$ cat src/rtl/id_ex_pipe_pkg.sv
// Shared definitions for the ID/EX pipeline register slice.
//   - DATA_WIDTH / ZERO   : default datapath width and its zero value
//   - INST_*              : RV32 major opcodes the hazard logic cares about
//   - INST_NOP            : bubble instruction (addi x0,x0,0)
//   - src_use_t           : source register indices plus which of them the
//                           instruction actually reads
//   - decode_srcs()       : opcode -> source usage decode
package id_ex_pipe_pkg;

  localparam int                    DATA_WIDTH = 32;
  localparam logic [DATA_WIDTH-1:0] ZERO       = '0;

  localparam logic [6:0] INST_LOAD   = 7'b0000011;
  localparam logic [6:0] INST_LUI    = 7'b0110111;
  localparam logic [6:0] INST_AUIPC  = 7'b0010111;
  localparam logic [6:0] INST_JAL    = 7'b1101111;
  localparam logic [6:0] INST_STORE  = 7'b0100011;
  localparam logic [6:0] INST_BRANCH = 7'b1100011;
  localparam logic [6:0] INST_OP     = 7'b0110011;
  localparam logic [31:0] INST_NOP   = 32'h0000_0013;

  typedef struct packed {
    logic [4:0] rs1;
    logic [4:0] rs2;
    logic       use_rs1;
    logic       use_rs2;
  } src_use_t;

  // rs1 is read by everything except the U-type and JAL formats; rs2 only by
  // R-type, stores and branches. Other encodings reuse those bits as immediate.
  function automatic src_use_t decode_srcs(input logic [31:0] inst);
    src_use_t s;
    s.rs1     = inst[19:15];
    s.rs2     = inst[24:20];
    s.use_rs1 = !(inst[6:0] == INST_LUI || inst[6:0] == INST_AUIPC ||
                  inst[6:0] == INST_JAL);
    s.use_rs2 = (inst[6:0] == INST_OP || inst[6:0] == INST_STORE ||
                 inst[6:0] == INST_BRANCH);
    return s;
  endfunction

endpackage

$ cat src/rtl/id_ex_pipe_fwd_mux.sv
// Operand forwarding mux for one source register.
//   src_i                 : architectural source index
//   ex_en_i/ex_rd_i/...   : EX producer (enable already qualified by EX valid)
//   mem_we_i/mem_rd_i/... : MEM producer
//   wb_we_i/wb_rd_i/...   : WB producer
//   rf_data_i             : register-file read data
//   fwd_data_o            : selected operand, youngest producer wins
module id_ex_pipe_fwd_mux #(
  parameter int DATA_WIDTH = 32
) (
  input  logic [4:0]            src_i,
  input  logic                  ex_en_i,
  input  logic [4:0]            ex_rd_i,
  input  logic [DATA_WIDTH-1:0] ex_data_i,
  input  logic                  mem_we_i,
  input  logic [4:0]            mem_rd_i,
  input  logic [DATA_WIDTH-1:0] mem_data_i,
  input  logic                  wb_we_i,
  input  logic [4:0]            wb_rd_i,
  input  logic [DATA_WIDTH-1:0] wb_data_i,
  input  logic [DATA_WIDTH-1:0] rf_data_i,
  output logic [DATA_WIDTH-1:0] fwd_data_o
);

  always_comb begin
    fwd_data_o = rf_data_i;
    // x0 is hardwired; a producer targeting x0 must never leak through.
    if (src_i == 5'd0)                         fwd_data_o = '0;
    else if (ex_en_i  && ex_rd_i  == src_i)    fwd_data_o = ex_data_i;
    else if (mem_we_i && mem_rd_i == src_i)    fwd_data_o = mem_data_i;
    else if (wb_we_i  && wb_rd_i  == src_i)    fwd_data_o = wb_data_i;
  end

endmodule

$ cat src/rtl/id_ex_pipe.sv
// ID/EX pipeline register feeding the execute stage.
// Captures the decoded instruction with forwarded operands, inserts one
// bubble on a load-use hazard, holds on downstream stall and kills the slot
// on branch flush. Priority: reset > flush > stall > load-use > capture.
//   clk_i, rst_n_i        : clock, async active-low reset
//   id_*                  : decode-stage instruction and register reads
//   id_ready_o            : ID instruction consumed this cycle
//   stall_i, flush_i      : downstream hold / branch kill
//   ex_fwd_*, mem_fwd_*,
//   wb_fwd_*              : forwarding producers (EX rd comes from ex_inst_o)
//   ex_valid_o, ex_inst_o,
//   ex_op1_o, ex_op2_o    : EX slot contents
//   bubble_o              : high in the cycle a load-use bubble is inserted
module id_ex_pipe import id_ex_pipe_pkg::*; #(
  parameter int          DATA_WIDTH = id_ex_pipe_pkg::DATA_WIDTH,
  parameter logic [31:0] NOP_INST   = id_ex_pipe_pkg::INST_NOP
) (
  input  logic                  clk_i,
  input  logic                  rst_n_i,
  input  logic                  id_valid_i,
  input  logic [31:0]           id_inst_i,
  input  logic [DATA_WIDTH-1:0] id_rs1_data_i,
  input  logic [DATA_WIDTH-1:0] id_rs2_data_i,
  output logic                  id_ready_o,
  input  logic                  stall_i,
  input  logic                  flush_i,
  input  logic                  ex_fwd_we_i,
  input  logic [DATA_WIDTH-1:0] ex_fwd_data_i,
  input  logic                  mem_fwd_we_i,
  input  logic [4:0]            mem_fwd_rd_i,
  input  logic [DATA_WIDTH-1:0] mem_fwd_data_i,
  input  logic                  wb_fwd_we_i,
  input  logic [4:0]            wb_fwd_rd_i,
  input  logic [DATA_WIDTH-1:0] wb_fwd_data_i,
  output logic                  ex_valid_o,
  output logic [31:0]           ex_inst_o,
  output logic [DATA_WIDTH-1:0] ex_op1_o,
  output logic [DATA_WIDTH-1:0] ex_op2_o,
  output logic                  bubble_o
);

  localparam logic [DATA_WIDTH-1:0] OP_ZERO = DATA_WIDTH'(ZERO);

  src_use_t id_src;
  logic [4:0] ex_rd;
  logic       load_use;

  assign id_src = decode_srcs(id_inst_i);
  assign ex_rd  = ex_inst_o[11:7];

  // A load in EX has no data yet; one bubble moves it to MEM where the
  // MEM forwarding path carries the loaded value.
  assign load_use = ex_valid_o && (ex_inst_o[6:0] == INST_LOAD) &&
                    (ex_rd != 5'd0) && id_valid_i &&
                    ((id_src.use_rs1 && id_src.rs1 == ex_rd) ||
                     (id_src.use_rs2 && id_src.rs2 == ex_rd));

  // Flush consumes (and drops) the ID instruction even under stall.
  assign id_ready_o = rst_n_i && (flush_i || (!stall_i && !load_use));
  assign bubble_o   = rst_n_i && !flush_i && !stall_i && load_use;

  // Two identical forwarding muxes, index 0 = rs1, 1 = rs2.
  logic [1:0][4:0]            src_idx;
  logic [1:0][DATA_WIDTH-1:0] rf_data;
  logic [1:0][DATA_WIDTH-1:0] fwd_data;

  assign src_idx = {id_src.rs2, id_src.rs1};
  assign rf_data = {id_rs2_data_i, id_rs1_data_i};

  for (genvar g = 0; g < 2; g++) begin : g_fwd
    id_ex_pipe_fwd_mux #(.DATA_WIDTH(DATA_WIDTH)) u_fwd (
      .src_i      (src_idx[g]),
      .ex_en_i    (ex_valid_o && ex_fwd_we_i),
      .ex_rd_i    (ex_rd),
      .ex_data_i  (ex_fwd_data_i),
      .mem_we_i   (mem_fwd_we_i),
      .mem_rd_i   (mem_fwd_rd_i),
      .mem_data_i (mem_fwd_data_i),
      .wb_we_i    (wb_fwd_we_i),
      .wb_rd_i    (wb_fwd_rd_i),
      .wb_data_i  (wb_fwd_data_i),
      .rf_data_i  (rf_data[g]),
      .fwd_data_o (fwd_data[g])
    );
  end

  // Operands are sampled only on capture; a held slot never re-forwards.
  always_ff @(posedge clk_i or negedge rst_n_i) begin
    if (!rst_n_i) begin
      ex_valid_o <= 1'b0;
      ex_inst_o  <= NOP_INST;
      ex_op1_o   <= OP_ZERO;
      ex_op2_o   <= OP_ZERO;
    end else if (flush_i) begin
      ex_valid_o <= 1'b0;
      ex_inst_o  <= NOP_INST;
      ex_op1_o   <= OP_ZERO;
      ex_op2_o   <= OP_ZERO;
    end else if (stall_i) begin
      ex_valid_o <= ex_valid_o;
      ex_inst_o  <= ex_inst_o;
      ex_op1_o   <= ex_op1_o;
      ex_op2_o   <= ex_op2_o;
    end else if (load_use || !id_valid_i) begin
      ex_valid_o <= 1'b0;
      ex_inst_o  <= NOP_INST;
      ex_op1_o   <= OP_ZERO;
      ex_op2_o   <= OP_ZERO;
    end else begin
      ex_valid_o <= 1'b1;
      ex_inst_o  <= id_inst_i;
      ex_op1_o   <= fwd_data[0];
      ex_op2_o   <= fwd_data[1];
    end
  end

endmodule

$ cat config.mk
export PLATFORM = ihp-sg13g2
export DESIGN_NAME = id_ex_pipe
export DESIGN_NICKNAME = d
export VERILOG_FILES = /design/src/rtl/id_ex_pipe_pkg.sv /design/src/rtl/id_ex_pipe_fwd_mux.sv /design/src/rtl/id_ex_pipe.sv
export SDC_FILE = /design/constraint.sdc
export NUM_CORES = 1
export LEC_CHECK = 0
export BUFFER_PORTS_ARGS = -buffer_cell sg13g2_buf_2
export CORE_ASPECT_RATIO = 1.25
export CORE_MARGIN = 18
export CORE_UTILIZATION = 30
export DETAILED_ROUTE_END_ITERATION = 12
export GPL_TIMING_DRIVEN = 0
export PLACE_DENSITY = 0.56
export SYNTH_ARGS = -nofsm -noshare
export SYNTH_HDL_FRONTEND = slang
export SYNTH_SLANG_ARGS = --single-unit
$ cat constraint.sdc
create_clock -name clk_i -period 2.6 [get_ports clk_i]
set_clock_uncertainty 0.1 [all_clocks]
set_input_delay 0.13 -clock clk_i [delete_from_list [all_inputs] [get_ports clk_i]]
set_output_delay 0.13 -clock clk_i [all_outputs]
set_load 0.005 [all_outputs]
==> reports/metrics.cfg, run 1 <==
[cells_and_area]
area_delta_synth_final_pct=50.4
fillCellCount=2413
layoutNonFillerInstCount=1286
drive_above_1_share_pct=27.6
finalNetCount=1483
insertedDiodeCount=0

[synthesis]
synth_seq_area_share_pct=40.3
yosysTopAreaCellShare_pct=40.3
synth_fp_nets=971
synth_area_um2=11800
ys_warn_count=1
synth_seq_cells=97
syn_inst=761
yosys-top-cells-area=dfrbpq_1 (40%), a22oi_1 (12%), a221oi_1 (8.2%), or3_1 (6.9%), nand2_1 (4.9%)
synth_top_flop_cell=dfrbpq_1
synth.most_common_cell=a22oi_1
netlist_top_cells_count=a22oi_1 (130), dfrbpq_1 (97), nand2_1 (80)
yosys.area.top_type=dfrbpq_1
synth.avg_cell_area_um2=15.5
synthDistinctLibCells=28

[place]
gp_congestion=0.580
dp_hpwl_mm=40.3
io_buffers=301
dp_cells=1144

[pwr]
switching_share_pct=19.6
ir_worst_vdd_v=0.00553
total_power_mw=4.17
pwr-share-seq_pct=50.7
p_int_mw=3.35
p_leak_nw=1430
pwr-share-comb_pct=14.3
power-per-cell-area_nw_per_um2=235
p_clk_share_pct=35.0
p_sw_mw=0.815

[critical_path]
crit_slowest_cell=dlygate4sd3_1
reg2reg_depth=12
slowest_delay_ns=0.41
worstReg2RegStart=ex_inst_o[0]$_DFFE_PN1P_
cp.arrival_ns=2.50
critPathLaunchType=register
required_ns=2.68
rrSetupSlack_ns=0.18
end_kind=register
path_cells=nor4_2 -> nand4_1 -> a221oi_1 -> a221oi_1 -> buf_4 -> buf_1 -> o21ai_1 -> buf_8 -> buf_16 -> buf_1 -> a22oi_1 -> dlygate4sd3_1
critical_path_class=register to register
crit_path_max_fanout=8
reg2reg_to=ex_op2_o[8]$_DFFE_PN0P_

[routing]
routed_wl_mm=49.9
drt-initial-drc-count=662
viasPerCell=6.41
routedWlPerCell_um=38.8
ant_nets=0
dr_total_vias=8243
drc_errors=0
drtPass1Iterations=5

[sta]
setup_viol=0
worst_pin_slew_ns=0.308
finalHoldViolations=0
period_needed_ns=2.42
drv_fanout=1
fmax_mhz=414
tns_ns=0
fin_crit_sh_pct=93.0
timing.slew.headroom_pct=87.7
rsz0062_at_grt=no
final_max_slew_viol_count=0

[worst_hold_path]
holdPathStages=4
hold_start=mem_fwd_data_i[0]
min_to=ex_op1_o[0]$_DFFE_PN0P_
hold_class=input pin to register

[global_route]
grt_max_degree=17
globalRouteTotalUtil_pct=11.8
first_global_vias=8584
antenna_found_initial=0
grt.overflow.total=0
grt_pass1_wl_mm=70.4

[die]
die_h_um=258
core_area_um2=38800
initial_utilization_pct=30.4
tapCellCount=0
rows=58
io_pins=309
die_area_um2=55000
die_w_um=213

[status]
status=complete, but fails checks
violations=fanout limit

[clocking]
numCtsBuffers=17
cts.sinks=97
clock_latency_ns=0.30
clk_pin_slew_worst_paths_ns=0.03
cts_root_buffer=buf_8
h-tree-depth=4
cts_buffer_depth=2
cts_tree=built

[job]
max-cap-violations=0

-- state kept, by name (all words and copies together) (netlist names) --
name        cells
ex_op1_o       32
ex_inst_o      32
ex_op2_o       32
ex_valid_o      1
-- how the worst max path moves through the flow --
stage | startpoint | to | slack, ns | cells after the start
2_1_floorplan | ex_inst_o[0]$_DFFE_PN1P_ | ex_op1_o[10]$_DFFE_PN0P_ | 1.20 | 9
3_3_place_gp | rst_n_i | bubble_o | 0.61 | 4
3_5_place_dp | ex_inst_o[0]$_DFFE_PN1P_ | ex_op2_o[24]$_DFFE_PN0P_ | 0.56 | 11
4_1_cts | ex_inst_o[0]$_DFFE_PN1P_ | ex_op2_o[12]$_DFFE_PN0P_ | 0.17 | 12
5_1_grt | ex_inst_o[1]$_DFFE_PN1P_ | ex_op2_o[8]$_DFFE_PN0P_ | 0.002 | 12
6_report | ex_inst_o[0]$_DFFE_PN1P_ | ex_op2_o[8]$_DFFE_PN0P_ | 0.18 | 12
-- layout by cell type, fill, tap and decap left out, types with 2 or more instances in the layout --
master,instances
inv_1,26
buf_16,22
a22oi_1,130
buf_8,3
a221oi_1,67
nand4_1,3
nand2_1,80
buf_1,134
nor2_1,72
nand3_1,6
or3_1,64
dfrbpq_1,97
xor2_1,12
buf_4,2
a21o_1,26
nor3_2,4
nor4_1,3
xnor2_1,18
nor3_1,4
buf_2,322
o21ai_1,10
or4_1,3
dlygate4sd3_1,109
nor4_2,2
and2_1,63
-- cell families after synthesis --
group | Yosys count | share of synthesized area [%]
flops | 97 | 40.3
buf+inv | 93 | 8.21
xor+xnor | 30 | 3.69
compound gates | 234 | 23.8
simple gates | 307 | 24.0
-- area by class of cell --
cell class / instances / area [µm²] / area share [%]
Buffer: 82 / 909 / 5.12
Clock buffer: 17 / 749 / 4.22
Clock inverter: 15 / 81.6 / 0.460
Inverter: 11 / 59.9 / 0.337
Multi-Input combinational cell: 571 / 6080 / 34.3
Sequential cell: 97 / 4750 / 26.8
Timing Repair Buffer: 493 / 5110 / 28.8
-- per-stage QoR --
| stage | setup WS [ns] | hold slack, ns | area (µm²) | util (%) |
|---|---|---|---|---|
| after floorplan | 1.20 | 0.111 | 11800 | - |
| after global placement | 0.607 | 0.175 | 14500 | 37.4 |
| after detailed placement | 0.563 | 0.178 | 15100 | 39.0 |
| after CTS | 0.170 | 0.000259 | 17700 | 45.6 |
| after global routing | 0.00194 | 0.000992 | 17700 | 45.7 |
| final | 0.183 | 0.0172 | 17700 | 45.7 |
-- routing by layer --
metal | wire (µm) | track usage (%)
Metal5 | 36 | 0
Metal4 | 2980 | 0.964
Metal3 | 21700 | 18.2
Metal2 | 25200 | 29.5
-- critical path: cells and delay by family, from the launching register on --
family | cells | cell delay, ns
AND/OR/NAND/NOR | 2 | 0.43
AO/OA/AOI/OAI | 4 | 0.50
buffers and inverters | 6 | 1.08
flip-flops | 1 | 0.20
-- timing repair --
item | in CTS | in global routing
hold endpoints to repair | 95 | 2
hold buffers | 107 | 2
setup buffers | 0 | 0
gates resized for setup | 0 | 0
-- power groups by stage --
stage          clock, mW  sequential [mW]  combinational, mW
6_report            1.46             2.11              0.595
4_1_cts             1.48             2.11              0.589
2_1_floorplan          0             2.13              0.211
3_5_place_dp           0             2.13              0.494
5_1_grt             1.55             2.12              0.641
3_3_place_gp           0             2.13              0.468
No activity file was read; power rests on OpenSTA's default activity.
==> inputs of run 2 (changes only) <==
--- a/config.mk
+++ b/config.mk
@@ -12,6 +12,7 @@
 export DETAILED_ROUTE_END_ITERATION = 12
 export GPL_TIMING_DRIVEN = 0
 export PLACE_DENSITY = 0.56
+export REMOVE_ABC_BUFFERS = 1
 export SYNTH_ARGS = -nofsm -noshare
 export SYNTH_HDL_FRONTEND = slang
 export SYNTH_SLANG_ARGS = --single-unit
==> reports/metrics.cfg, run 2 (synthesized netlist as in run 1, its figures left out) <==
[routing]
route.metal4.wl_mm=2.21  ; -26%
drt-initial-drc-count=483  ; -27%
drt-metal2-wl_mm=23.9  ; -5.0%
dr_total_vias=8106  ; -1.7%
metal3WireLength_mm=22.8  ; +4.9%
viasPerCell=6.50  ; +1.3%
ant_nets=0  ; unchanged
drtPass1Iterations=5  ; unchanged
highest_layer=Metal4
drc_errors=0  ; unchanged
routedWlPerCell_um=39.2  ; +0.99%
routed_wl_mm=48.9  ; -2.0%

[place]
dpl_cell_area_um2=14600  ; -3.5%
dp_cells=1112  ; -2.8%
dp_hpwl_mm=38.1  ; -5.3%
io_buffers=308  ; +2.3%
dp_slack_ns=0.0519  ; -0.511 ns
gp_congestion=0.582  ; +0.33%

[cells_and_area]
layoutNonFillerInstCount=1248  ; -3.0%
finalInstanceArea_um2=17100  ; -3.5%
final_common_cell=buf_2
finalNetCount=1445  ; -2.6%
insertedDiodeCount=0  ; unchanged
final_cell_mix=buf_2 (314), a22oi_1 (130), buf_1 (121)
area_delta_synth_final_pct=45.0
reg_top3=ex_inst_o: 32 flops, ex_op1_o: 32 flops, ex_op2_o: 32 flops
drive_above_1_share_pct=27.0  ; -0.60 points

[critical_path]
cp.arrival_ns=2.46  ; -0.04 ns
critical_path_class=input pin to register
end_kind=register
critPathLaunchType=input pin
required_ns=2.67  ; about the same
crit_path_max_fanout=8  ; unchanged

[sta]
drv_fanout=1  ; unchanged
worst_pin_slew_ns=0.304  ; -0.00444 ns
setup_slack_ns=0.211  ; +0.0282 ns
rsz0062_at_grt=no
tns_ns=0  ; unchanged
period_needed_ns=2.39  ; -0.0282 ns
fin_crit_sh_pct=91.9  ; -1.1 points
finalHoldViolations=0  ; unchanged
setup_viol=0  ; unchanged
timing.slew.headroom_pct=87.9  ; +0.18 points
final_max_slew_viol_count=0  ; unchanged
fmax_mhz=419  ; +1.2%

[job]
max-cap-violations=0  ; unchanged

[global_route]
globalRouteTotalUtil_pct=11.6  ; -0.21 points
grt_pass1_wl_mm=69.4  ; -1.4%
grt.overflow.total=0  ; unchanged
grt_max_degree=17  ; unchanged
first_global_vias=8263  ; -3.7%
antenna_found_initial=0  ; unchanged

[die]
rows=58  ; unchanged
tapCellCount=0  ; unchanged
die_w_um=213  ; unchanged
initial_utilization_pct=30.4  ; unchanged
die_area_um2=55000  ; unchanged
die_h_um=258  ; unchanged
core_area_um2=38800  ; unchanged
io_pins=309  ; unchanged

[pwr]
ir_worst_vdd_v=0.0133  ; +140%
p_leak_nw=1470  ; +2.8%
power-per-cell-area_nw_per_um2=243  ; +3.4%

[clocking]
cts_tree=built
cts_root_buffer=buf_8
numCtsBuffers=17  ; unchanged
cts_buffer_depth=2  ; unchanged
clock_latency_ns=0.30  ; about the same
cts.sinks=97  ; unchanged
clk_pin_slew_worst_paths_ns=0.03  ; about the same
h-tree-depth=4  ; unchanged

[status]
violations=fanout limit
status=complete, but fails checks

[worst_hold_path]
hold_class=input pin to register

-- run 2: cell types whose count changed in the layout (fill, tap and decap cells not counted) --
cell           delta
buf_8             -2
buf_16            -6
buf_1            -13
buf_2             -8
buf_4             -2
dlygate4sd3_1     -7
-- run 2: cell type report --
class	instances	area, µm²
Sequential cell	97	4750
Clock inverter	15	81.6
Clock buffer	17	749
Inverter	11	59.9
Multi-Input combinational cell	571	6080
Fill cell	2386	21700
Timing Repair Buffer	537	5390
-- run 2: worst max-delay path: stages --
cell and delay, ns:
dlygate4sd3_1 0.35, buf_2 0.11, xnor2_1 0.11, nand3_1 0.20, nor2_1 0.12, a221oi_1 0.10
buf_1 0.17, buf_1 0.20, o21ai_1 0.14, buf_2 0.21, buf_1 0.21, buf_1 0.26
a22oi_1 0.14
-- run 2: per-layer routing --
| layer | up-vias | global-route usage, % |
|---|---|---|
| Metal5 | - | 0 |
| Metal1 | 3884 | - |
| Metal2 | 3920 | 28.0 |
| Metal3 | 302 | 19.0 |
| Metal4 | 0 | 0.466 |
-- run 2: path summary, 6_finish.rpt --
kind	start	end	slack, ns	cells after the start
setup reg to reg	ex_inst_o[0]$_DFFE_PN1P_	ex_op2_o[31]$_DFFE_PN0P_	0.24	12
min in group asynchronous	rst_n_i	ex_inst_o[9]$_DFFE_PN0P_	0.14	2
max in group asynchronous	rst_n_i	ex_inst_o[26]$_DFFE_PN0P_	1.21	6
setup / recovery	id_inst_i[18]	ex_op2_o[31]$_DFFE_PN0P_	0.21	13
hold reg to reg	ex_inst_o[16]$_DFFE_PN0P_	ex_inst_o[16]$_DFFE_PN0P_	0.19	2
hold / removal	mem_fwd_data_i[25]	ex_op1_o[25]$_DFFE_PN0P_	0.02	4
-- run 2: timing repair --
action	CTS	global route
setup buffers	0	2
gates resized for setup	0	5
endpoints found under the hold margin	96	0
setup endpoints to repair	0	26
hold buffers	102	0
-- run 2: power breakdown --
part	switching, mW	total, mW	internal [mW]
combinational	0.260	0.562	0.303
clock	0.538	1.48	0.940
sequential	0.0258	2.11	2.09
total	0.823	4.15	3.33
-- run 2: through the flow --
stage	hold slack [ns]	total power, mW	util (%)
6_report	0.0167	4.15	44.1
5_1_grt	0.0189	4.28	44.1
4_1_cts	0.000605	4.16	44.0
3_5_place_dp	0.182	2.59	37.6
3_3_place_gp	0.175	2.57	35.2
2_1_floorplan	0.111	2.31	-
==> inputs of run 3 (changes only) <==
--- a/config.mk
+++ b/config.mk
@@ -6,7 +6,7 @@
 export NUM_CORES = 1
 export LEC_CHECK = 0
 export BUFFER_PORTS_ARGS = -buffer_cell sg13g2_buf_2
-export CORE_ASPECT_RATIO = 1.25
+export CORE_ASPECT_RATIO = 1.1
 export CORE_MARGIN = 18
 export CORE_UTILIZATION = 30
 export DETAILED_ROUTE_END_ITERATION = 12
==> reports/metrics.cfg, run 3 (synthesized netlist as in run 1, its figures left out) <==
[routing]
drc_errors=0  ; unchanged
viasPerCell=6.46  ; -0.54%
drtPass1Iterations=5  ; unchanged
ant_nets=0  ; unchanged
routedWlPerCell_um=39.0  ; -0.55%
routed_wl_mm=48.2  ; -1.3%
drt-initial-drc-count=474  ; -1.9%
dr_total_vias=7998  ; -1.3%

[sta]
setup_slack_ns=0.200  ; -0.0106 ns
drv_fanout=1  ; unchanged
setup_viol=0  ; unchanged
fmax_mhz=417  ; -0.44%
timing.slew.headroom_pct=86.8  ; -1.1 points
fin_crit_sh_pct=92.3  ; +0.41 points
period_needed_ns=2.40  ; +0.0106 ns
final_max_slew_viol_count=0  ; unchanged
worst_pin_slew_ns=0.331  ; +0.0276 ns
rsz0062_at_grt=no
finalHoldViolations=0  ; unchanged

[critical_path]
critical_path_class=input pin to register
cp_common_cell=buf_2
cp.arrival_ns=2.48  ; +0.02 ns
cp-startpoint=id_inst_i[6]
path_cells=dlygate4sd3_1 -> buf_2 -> nand2b_1 -> o21ai_1 -> a221oi_1 -> a221oi_1 -> buf_2 -> buf_2 -> buf_1 -> o21ai_1 -> buf_1 -> a22oi_1 -> dlygate4sd3_1
reg2reg_to=ex_op2_o[4]$_DFFE_PN0P_
rrSetupSlack_ns=0.26  ; +0.02 ns
reg2reg_depth=11  ; -1
end_kind=register
required_ns=2.68  ; about the same
crit_slowest_cell=dlygate4sd3_1
critPathLaunchType=input pin
crit_path_max_fanout=8  ; unchanged
worstReg2RegStart=ex_inst_o[9]$_DFFE_PN0P_
slowest_delay_ns=0.40  ; +0.05 ns
crit_end=ex_op2_o[4]$_DFFE_PN0P_

[cells_and_area]
reg_top3=ex_inst_o: 32 flops, ex_op1_o: 32 flops, ex_op2_o: 32 flops
area_delta_synth_final_pct=43.5
finalInstanceArea_um2=16900  ; -1.0%
insertedDiodeCount=0  ; unchanged
final_cell_mix=buf_2 (315), a22oi_1 (130), buf_1 (122)
finalNetCount=1435  ; -0.69%
seq_area_um2=4750  ; unchanged
fillCellCount=2403  ; +0.71%
drive_above_1_share_pct=27.3  ; +0.30 points
multi_input_area_um2=6080  ; unchanged
final_common_cell=buf_2

[place]
io_buffers=308  ; unchanged
dpl_cell_area_um2=14600  ; unchanged
gp_congestion=0.583  ; +0.12%
dp_slack_ns=-0.148  ; -0.200 ns
dp_hpwl_mm=38.4  ; +0.69%

[job]
max-cap-violations=0  ; unchanged

[die]
die_w_um=225  ; +5.5%
die_area_um2=54900  ; -0.13%
io_pins=309  ; unchanged
initial_utilization_pct=30.6  ; +0.26 points
rows=54  ; -6.9%
die_h_um=244  ; -5.3%
tapCellCount=0  ; unchanged
core_area_um2=38500  ; -0.84%

[global_route]
grt.overflow.total=0  ; unchanged
globalRouteTotalUtil_pct=11.4  ; -0.23 points
antenna_found_initial=0  ; unchanged
metal2_usage_pct=26.9  ; -1.1 points
grt_max_degree=17  ; unchanged
grtUsagemetal3_pct=19.5  ; +0.47 points
gr-usage-metal4_pct=0.0815  ; -0.38 points
grt_pass1_wl_mm=68.6  ; -1.2%
grt-busiest-layer=Metal2
first_global_vias=8399  ; +1.6%

[pwr]
power-per-cell-area_nw_per_um2=243  ; about the same
p_leak_nw=1460  ; -1.3%
ir_worst_vdd_v=0.00399  ; -70%

[status]
status=complete, but fails checks
violations=fanout limit

[clocking]
cts.sinks=97  ; unchanged
clock_latency_ns=0.30  ; about the same
numCtsBuffers=17  ; unchanged
h-tree-depth=4  ; unchanged
cts_buffer_depth=2  ; unchanged
clk_pin_slew_worst_paths_ns=0.03  ; about the same
cts_tree=built
cts_root_buffer=buf_8

[worst_hold_path]
hold_class=input pin to register

-- run 3: worst min-delay path by stage --
stage / end / slack [ns] / start / depth (start not counted)
floorplan: ex_inst_o[4]$_DFFE_PN1P_ / 0.11 / id_inst_i[4] / 1
global placement: ex_inst_o[18]$_DFFE_PN0P_ / 0.18 / ex_inst_o[18]$_DFFE_PN0P_ / 2
detailed placement: ex_inst_o[16]$_DFFE_PN0P_ / 0.18 / ex_inst_o[16]$_DFFE_PN0P_ / 2
CTS: ex_op2_o[26]$_DFFE_PN0P_ / 0.0006 / mem_fwd_data_i[26] / 4
global route: ex_op1_o[5]$_DFFE_PN0P_ / 0.01 / mem_fwd_data_i[5] / 4
finish: ex_op2_o[26]$_DFFE_PN0P_ / 0.02 / mem_fwd_data_i[26] / 4
-- run 3: metal layers --
layer | share of wire [%] | up-vias | routed length [µm]
Metal1 | - | 3855 | -
Metal3 | 49 | 240 | 23400
Metal2 | 48 | 3899 | 23200
Metal5 | 0.035 | - | 17
Metal4 | 3.3 | 4 | 1600
-- run 3: worst max-delay path: cells and delay by family --
family,cells,cell delay [ns]
buffers and inverters,7,1.56
AOI/OAI and AO/OA,5,0.69
and+or+nand+nor,1,0.09
-- run 3: cell type report --
| cell class | instances | area share (%) |
|---|---|---|
| multi-input combinational | 571 | 35.9 |
| sequential | 97 | 28.1 |
| timing repair buffer | 527 | 30.8 |
| clock buffer | 17 | 4.42 |
| clock inverter | 15 | 0.482 |
| inverter | 11 | 0.354 |
-- run 3: timing repair --
action / CTS / global route
endpoints found under the setup margin: 8 / 41
pin swaps: 0 / 2
endpoints found under the hold margin: 96 / 0
gates resized for setup: 2 / 4
hold buffers: 90 / 0
setup buffers: 0 / 4
-- run 3: where the power goes --
group          switching, mW  internal (mW)
logic                  0.260          0.296
registers             0.0268           2.09
clock network          0.502          0.939
total                  0.789           3.32
-- run 3: per-stage QoR --
stage	hold WS [ns]	power [mW]	std cells	util (%)	TNS (ns)
after floorplan	0.111	2.31	679	-	-111.21
after global placement	0.177	2.57	987	35.5	-277.53
after detailed placement	0.182	2.60	1112	37.9	-1.03
after CTS	0.000632	4.13	1234	43.9	0
after global routing	0.0114	4.24	1238	44.0	0
final	0.0233	4.11	1238	44.0	0
